File: config.mk
export PLATFORM = asap7
export DESIGN_NAME = regfile_sb_flat
export DESIGN_NICKNAME = d
export VERILOG_FILES = /design/src/rtl/regfile_pkg.sv /design/src/rtl/regfile_sb_if.sv /design/src/rtl/regfile_scoreboard.sv /design/src/rtl/regfile_sb.sv /design/src/flat_wrapper.sv
export SDC_FILE = /design/constraint.sdc
export NUM_CORES = 2
export LEC_CHECK = 0
export BUFFER_PORTS_ARGS = -buffer_cell BUFx3_ASAP7_75t_R
export CAP_MARGIN = 20
export CORE_ASPECT_RATIO = 0.8
export CORE_UTILIZATION = 50
export CORNER = BC
export CTS_BUF_LIST = BUFx2_ASAP7_75t_R
export DETAILED_ROUTE_END_ITERATION = 16
export PLACE_DENSITY = 0.71
export SYNTH_ARGS = -nofsm -noshare
export SYNTH_HDL_FRONTEND = slang
export SYNTH_SLANG_ARGS = --single-unit
File: constraint.sdc
# times in ps, capacitances in fF
create_clock -name clk -period 2200 [get_ports clk]
set_clock_uncertainty 10 [all_clocks]
set_input_delay 330 -clock clk [delete_from_list [all_inputs] [get_ports clk]]
set_output_delay 330 -clock clk [all_outputs]
set_load 5 [all_outputs]
File: src/rtl/regfile_pkg.sv
// Shared constants and index type for the RV32 register file with busy scoreboard.
package regfile_pkg;

  localparam int unsigned XLEN_DEF  = 32;
  localparam int unsigned NREGS_DEF = 32;
  localparam int unsigned AW_DEF    = $clog2(NREGS_DEF);
  localparam int unsigned REG_ZERO  = 0;

  typedef logic [AW_DEF-1:0] reg_idx_t;

endpackage

File: src/rtl/regfile_sb_if.sv
// Decode/writeback bus of the register file; master = pipeline side, slave = regfile_sb.
interface regfile_sb_if
  import regfile_pkg::*;
#(
  parameter int unsigned XLEN  = XLEN_DEF,
  parameter int unsigned NREGS = NREGS_DEF,
  parameter int unsigned NRD   = 2
);
  localparam int unsigned AW = $clog2(NREGS);

  logic                 wen;
  logic [AW-1:0]        regW_sel;
  logic [XLEN-1:0]      regW_i;
  logic [NRD*AW-1:0]    rd_sel;
  logic [NRD*XLEN-1:0]  rd_o;
  logic [NRD-1:0]       rd_busy_o;
  logic                 issue_en;
  logic [AW-1:0]        issue_sel;
  logic                 flush;
  logic [NREGS-1:0]     busy_o;

  modport master (
    output wen, regW_sel, regW_i, rd_sel, issue_en, issue_sel, flush,
    input  rd_o, rd_busy_o, busy_o
  );

  modport slave (
    input  wen, regW_sel, regW_i, rd_sel, issue_en, issue_sel, flush,
    output rd_o, rd_busy_o, busy_o
  );

endinterface

File: src/rtl/regfile_scoreboard.sv
// Per-register busy bits: flush beats issue, issue beats writeback; entry 0 never busy.
module regfile_scoreboard
  import regfile_pkg::*;
#(
  parameter int unsigned NREGS = NREGS_DEF,
  localparam int unsigned AW   = $clog2(NREGS)
) (
  input  logic             clk,
  input  logic             rst,
  input  logic             wen_i,
  input  logic [AW-1:0]    wsel_i,
  input  logic             issue_en_i,
  input  logic [AW-1:0]    issue_sel_i,
  input  logic             flush_i,
  output logic [NREGS-1:0] busy_o
);

  logic [NREGS-1:0] busy_q;
  logic [NREGS-1:0] busy_d;

  always_comb begin
    busy_d = '0;
    for (int unsigned r = 0; r < NREGS; r++) begin
      if (r == REG_ZERO) begin
        busy_d[r] = 1'b0;
      end else if (flush_i) begin
        busy_d[r] = 1'b0;
      end else if (issue_en_i && (issue_sel_i == AW'(r))) begin
        busy_d[r] = 1'b1;
      end else if (wen_i && (wsel_i == AW'(r))) begin
        busy_d[r] = 1'b0;
      end else begin
        busy_d[r] = busy_q[r];
      end
    end
  end

  always_ff @(posedge clk or posedge rst) begin
    if (rst) begin
      busy_q <= '0;
    end else begin
      busy_q <= busy_d;
    end
  end

  assign busy_o = busy_q;

endmodule

File: src/rtl/regfile_sb.sv
// Multi-read-port register file with integrated busy scoreboard.
// Define REGFILE_BYPASS_EN for same-cycle write-to-read forwarding.
module regfile_sb
  import regfile_pkg::*;
#(
  parameter int unsigned XLEN  = XLEN_DEF,
  parameter int unsigned NREGS = NREGS_DEF,
  parameter int unsigned NRD   = 2
) (
  input logic        clk,
  input logic        rst,
  regfile_sb_if.slave bus
);

  localparam int unsigned   AW       = $clog2(NREGS);
  localparam logic [AW-1:0] IDX_ZERO = AW'(REG_ZERO);

  logic [XLEN-1:0]     regs_q [NREGS];
  logic [NREGS-1:0]    busy_s;
  logic                wr_hit_s;
  logic [NRD*XLEN-1:0] rd_data_s;
  logic [NRD-1:0]      rd_busy_s;

  assign wr_hit_s = bus.wen && (bus.regW_sel != IDX_ZERO);

  regfile_scoreboard #(.NREGS(NREGS)) u_scoreboard (
    .clk         (clk),
    .rst         (rst),
    .wen_i       (bus.wen),
    .wsel_i      (bus.regW_sel),
    .issue_en_i  (bus.issue_en),
    .issue_sel_i (bus.issue_sel),
    .flush_i     (bus.flush),
    .busy_o      (busy_s)
  );

  // Entry 0 is never written, so it keeps its reset value of zero.
  always_ff @(posedge clk or posedge rst) begin
    if (rst) begin
      for (int unsigned r = 0; r < NREGS; r++) begin
        regs_q[r] <= '0;
      end
    end else if (wr_hit_s) begin
      regs_q[bus.regW_sel] <= bus.regW_i;
    end
  end

  always_comb begin
    rd_data_s = '0;
    rd_busy_s = '0;
    for (int unsigned p = 0; p < NRD; p++) begin
      if (bus.rd_sel[p*AW +: AW] == IDX_ZERO) begin
        rd_data_s[p*XLEN +: XLEN] = '0;
        rd_busy_s[p]              = 1'b0;
      end
`ifdef REGFILE_BYPASS_EN
      // Forwarded result arrives this cycle, so the hazard is already resolved.
      else if (wr_hit_s && (bus.rd_sel[p*AW +: AW] == bus.regW_sel)) begin
        rd_data_s[p*XLEN +: XLEN] = bus.regW_i;
        rd_busy_s[p]              = 1'b0;
      end
`endif
      else begin
        rd_data_s[p*XLEN +: XLEN] = regs_q[bus.rd_sel[p*AW +: AW]];
        rd_busy_s[p]              = busy_s[bus.rd_sel[p*AW +: AW]];
      end
    end
  end

  assign bus.rd_o      = rd_data_s;
  assign bus.rd_busy_o = rd_busy_s;
  assign bus.busy_o    = busy_s;

endmodule

File: src/flat_wrapper.sv
// flat-port wrapper written by rule: the top's interface ports become plain ports
module regfile_sb_flat import regfile_pkg::*;
#(
  parameter int unsigned XLEN  = XLEN_DEF,
  parameter int unsigned NREGS = NREGS_DEF,
  parameter int unsigned NRD   = 2
)
  (clk, rst, bus_wen, bus_regW_sel, bus_regW_i, bus_rd_sel, bus_issue_en, bus_issue_sel, bus_flush, bus_rd_o, bus_rd_busy_o, bus_busy_o);
  regfile_sb_if #(.XLEN(XLEN), .NREGS(NREGS), .NRD(NRD)) bus_i ();
  input logic clk;
  input logic rst;
  input wire logic [$bits(bus_i.wen)-1:0] bus_wen;
  input wire logic [$bits(bus_i.regW_sel)-1:0] bus_regW_sel;
  input wire logic [$bits(bus_i.regW_i)-1:0] bus_regW_i;
  input wire logic [$bits(bus_i.rd_sel)-1:0] bus_rd_sel;
  input wire logic [$bits(bus_i.issue_en)-1:0] bus_issue_en;
  input wire logic [$bits(bus_i.issue_sel)-1:0] bus_issue_sel;
  input wire logic [$bits(bus_i.flush)-1:0] bus_flush;
  output wire logic [$bits(bus_i.rd_o)-1:0] bus_rd_o;
  output wire logic [$bits(bus_i.rd_busy_o)-1:0] bus_rd_busy_o;
  output wire logic [$bits(bus_i.busy_o)-1:0] bus_busy_o;
  assign bus_i.wen = bus_wen;
  assign bus_i.regW_sel = bus_regW_sel;
  assign bus_i.regW_i = bus_regW_i;
  assign bus_i.rd_sel = bus_rd_sel;
  assign bus_i.issue_en = bus_issue_en;
  assign bus_i.issue_sel = bus_issue_sel;
  assign bus_i.flush = bus_flush;
  assign bus_rd_o = bus_i.rd_o;
  assign bus_rd_busy_o = bus_i.rd_busy_o;
  assign bus_busy_o = bus_i.busy_o;
  regfile_sb #(.XLEN(XLEN), .NREGS(NREGS), .NRD(NRD)) u_core (.clk(clk), .rst(rst), .bus(bus_i));
endmodule
* After elaboration in Yosys (flattened, before gate mapping)
Index checks and enable logic that the tools add are counted.
** Operators by class
- Order comparisons :: 6
- Equal/unequal tests :: 62
- Multiplexer cells :: 110
- Bitwise logic cells :: 3
- Reductions and logical operators :: 98
** Operators by type and width (number)
- $bwmux W1024 :: 1
- $bmux W32 S5 :: 2
- $mux W32 :: 7
- $demux W32 S5 :: 1
- $eq A5 B5 Y1 const B :: 32
- $mux W1 :: 97
- $reduce_bool A3 Y1 :: 31
- $eq A5 B4 Y1 const B :: 16
- $logic_and A1 B1 Y1 :: 64
- $eq A5 B3 Y1 const B :: 8
- $eq A5 B2 Y1 const B :: 4
- $ge A6 B6 Y1 const B :: 3
- $not A5 Y6 :: 3
- $lt A5 B6 Y1 const B :: 2
- $bmux W1 S5 :: 2
- $eq A5 B1 Y1 const B :: 2
- $logic_not A5 Y1 :: 2
- $lt A6 B1 Y1 const B :: 1
- $reduce_bool A5 Y1 :: 1
** Storage, ports and cells
- Register bits after elaboration :: 1055
- Input port bits :: 57
- Output and inout bits :: 98
- Word-level logic and storage cells :: 342

* Longest topological paths before layout
- Depth after elaboration :: 6
- Gate-level depth with buffers :: 9
- Mapped depth without buffers :: 5

* Hierarchy
Synthesis repeated with hierarchy kept, for this count alone.
** Second synthesis, totals
- Cells, all modules :: 7175
- Area, all modules :: 948.050 um^2
** Modules (own cells, without submodules)
- regfile_sb :: instances 1, cells an instance 7006, area each 924.897 um^2, sequential area each 376.047 um^2
- regfile_scoreboard :: instances 1, cells an instance 169, area each 23.153 um^2, sequential area each 11.751 um^2

* Worst setup path after synthesis
OpenSTA, ideal clock, no wires.
- Path kind :: input to output
- Start :: input port bus_rd_sel[3]
- End :: output port bus_rd_o[30]
- Arrival time :: 487.9 ps
- Data required time :: 1860.0 ps
- Slack :: 1372.1 ps
- Stages :: 7
- Path buffers :: 2
- Cells stage by stage :: BUFx2 > INVx1 > NAND2x1 > BUFx2 > OA33x2 > AO21x1 > OA31x2
** On the way
- Cells in the longest elaborated chain, start to end :: 5
- Elaborated cells on any way between the ends :: 6
- Classes of those cells :: mux: 4; bitwise: 1; reduce/logical: 1
** Ends and longest elaborated chain
- start, declared :: line flat_wrapper.sv:15 : input wire logic [$bits(bus_i.rd_sel)-1:0] bus_rd_sel;
- $not A5 Y6 (implied by the code) :: line regfile_sb.sv:64 : rd_data_s[p*XLEN +: XLEN] = regs_q[bus.rd_sel[p*AW +: AW]];
- $bmux W32 S5 :: line regfile_sb.sv:64
- $mux W32 (implied by the code) (2 in series) :: line regfile_sb.sv:64
- $mux W32 (*) :: line regfile_sb.sv:52 : if (bus.rd_sel[p*AW +: AW] == IDX_ZERO) begin
- end, declared :: line flat_wrapper.sv:19 : output wire logic [$bits(bus_i.rd_o)-1:0] bus_rd_o;
Every way passes the cells marked *; elsewhere a longest branch is shown, timed or not. The select of a mux whose other input is x is not followed.

* Final worst setup path
- Start :: input port bus_rd_sel[5]
- End :: output port bus_rd_o[50]
Same word-level chain as after synthesis.

==> impl_metrics.ini <==
[drt]
drc_errors = 0
totalWireLength_um = 32000
wl_per_cell_um = 3.83
drt.antenna.violating_nets = 0
drtPass1Iterations = 5
avgViaCountPerCell = 9.48
route.vias.total = 79100
drt-initial-drc-count = 2769

[cts]
numCtsBuffers = 172
cts.sinks = 1023
holdBufCountCts = 0
postCtsSetupRepairBufs = 0
tritoncts = built
clock_latency_ps = 114
cts_resized = 0
cts.clk_slew.worst_paths_ps = 21
cts-htree-levels = 4
root_buffer = BUFx2
cts_buffer_depth = 3

[die]
design.core.area_mm2 = 0.00190
fp-row-count = 144
die_y_um = 41.2
fp.dieW_um = 51.0
die_area_mm2 = 0.00210
ios = 155
start_util = 0.504

[synth]
synth_top_area_share = 0.404
synthArstFlopShare = 1.00
synth_cell_types = 36
syn_area_per_cell_um2 = 0.134
ys_warn_count = 1
synth_common_cells = NAND2x1 (1311), OA21x2 (1034), DFFASRHQNx1 (1023)
yosys_register_bits = 1023
seq_area_frac_synth = 0.404
netlist_area_um2 = 961
yosysTopAreaCell = DFFASRHQNx1
synthTopCellsByArea = DFFASRHQNx1 (40%), NAND2x1 (12%), OA21x2 (11%)
postSynthCellCount = 7175
ys.flop_type = DFFASRHQNx1
synth_most_common_cell = NAND2x1

[hold_path]
hp-class = reg2reg

[power_and_ir_drop]
p_seq_frac = 0.441
max-vdd-ir-drop_uv = 798
p_per_area_mw_per_mm2 = 2130
p_sw_w = 0.000745
p_comb_frac = 0.365
clockPowerShare = 0.193
leakage_nw = 508
power_w = 0.00214
sw_frac_of_total = 0.348
cell_internal_pwr_w = 0.00140

[cells_and_area]
regArea_um2 = 388
area_growth_pct = 4.68
fin_area_mm2 = 0.00101
n_fill_cell = 9704
drive_gt1_frac = 0.337
final_core_utilization = 0.528
diodes = 0
nets = 7945
multi_input_area_um2 = 494
fin_cells = 8345

[placed_design]
dpl.cell_count = 8071
place_area_um2 = 985
gp_congestion = 0.611
numPortBuffers = 153
place.detailed.hpwl_um = 18400

[global_routing]
grt-ovfl-total = 0
grt_max_degree = 132
first_global_vias = 64900
grt_pass1_wl_um = 44400
grt_usage = 0.176

[critical_path]
path_max_fanout = 105
worstPathArrival_ps = 915
end_kind = output port
critPathKind = in2out
start_kind = primary input
worst_ep_required_time_ps = 1860

[sta]
relSlewSlack = -0.235
hold_viol = 0
timing.final.crit_period_ps = 1255
rsz0062_at_grt = false
finalMaxSlewViolations = 68
worst_pin_slew_ps = 395
setup_viol = 0
post-route-period-util = 0.571
fmax_mhz = 797
tns_ps = 0

[run]
cap_violations = 0

[run_status]
violations = max-slew violations
status = complete, but fails checks
==> worst max-delay path: stages <==
cell,delay [ps]
BUFx12,22
BUFx3,68
BUFx3,55
BUFx3,68
AND2x4,51
OA211x2,32
OR5x1,38
OA211x2,35
BUFx3,18
==> power groups by stage <==
stage               logic (W)  registers (W)  clock network (W)
global route         0.000804       0.000951           0.000437
floorplan            0.000684       0.000984                  0
finish               0.000782       0.000945           0.000414
detailed placement   0.000763       0.000960                  0
global placement     0.000756       0.000959                  0
CTS                  0.000766       0.000943           0.000408
==> per-layer routing <==
layer  global-route usage  vias to the layer above  wire, µm
M6               0.000235                        4        35
M5                 0.0391                       44      1070
M2                  0.408                    43800      9480
M4                 0.0919                      849      6880
M7               0.000105                        -         6
M3                  0.333                     9155     14500
M1                      -                    25300         -
==> cell usage in the layout (no fill, tap or decap), types with 241 or more instances in the layout <==
| master | netlist | routed |
|---|---|---|
| AO21x1 | 772 | 772 |
| BUFx2 | 665 | 241 |
| BUFx3 | 63 | 245 |
| DFFASRHQNx1 | 1023 | 1023 |
| INVx1 | 491 | 487 |
| NAND2x1 | 1311 | 1295 |
| OA211x2 | 771 | 771 |
| OA21x2 | 1034 | 1034 |
| OR3x1 | 260 | 260 |
| TIEHIx1 | 1 | 1023 |
==> cells by family (layout without fill, tap and decap cells) <==
kind of cell           count (synthesis)  count (layout)  synth area share
DFF                                 1023            1023             0.404
buffers and inverters               1254            1041            0.0830
AOI/OAI and AO/OA                   2885            2885             0.329
and+or+nand+nor                     2011            2011             0.185
other                                  2            1024         0.0000911
==> worst paths after layout <==
path / cells after the start / to / slack, ps / start
max reg2reg: 3 / u_core.u_scoreboard.busy_o[22] / 2077 / u_core.u_scoreboard.busy_o[22]
min: 2 / u_core.u_scoreboard.busy_o[28] / 39 / u_core.u_scoreboard.busy_o[28]
min reg2reg: 2 / u_core.u_scoreboard.busy_o[28] / 39 / u_core.u_scoreboard.busy_o[28]
min in group asynchronous: 2 / u_core.regs_q[752] / 215 / rst
max: 9 / bus_rd_o[50] / 945 / bus_rd_sel[5]
max in group asynchronous: 5 / u_core.regs_q[920] / 1652 / rst
==> cell type report <==
| cell class | count | area share |
|---|---|---|
| Multi-Input combinational cell | 4896 | 0.492 |
| Sequential cell | 1023 | 0.386 |
| Clock buffer | 241 | 0.0175 |
| Tie cell | 1024 | 0.0445 |
| Clock inverter | 29 | 0.00173 |
| Tap cell | 361 | 0.0105 |
| Inverter | 496 | 0.0218 |
| Timing Repair Buffer | 275 | 0.0268 |
==> per-stage QoR <==
stage                     hold WS, ps  setup WS, ps
after floorplan                  37.1           868
after global placement           38.2          1080
after detailed placement         38.9          1075
after CTS                        39.0          1069
after global routing             40.8          1000
final                            39.3           945
==> flip-flops by register name (all words and copies together), names as in the netlist <==
| register | count |
|---|---|
| u_core.regs_q | 992 |
| u_core.u_scoreboard.busy_o | 31 |
No activity file was read; power rests on OpenSTA's default activity.
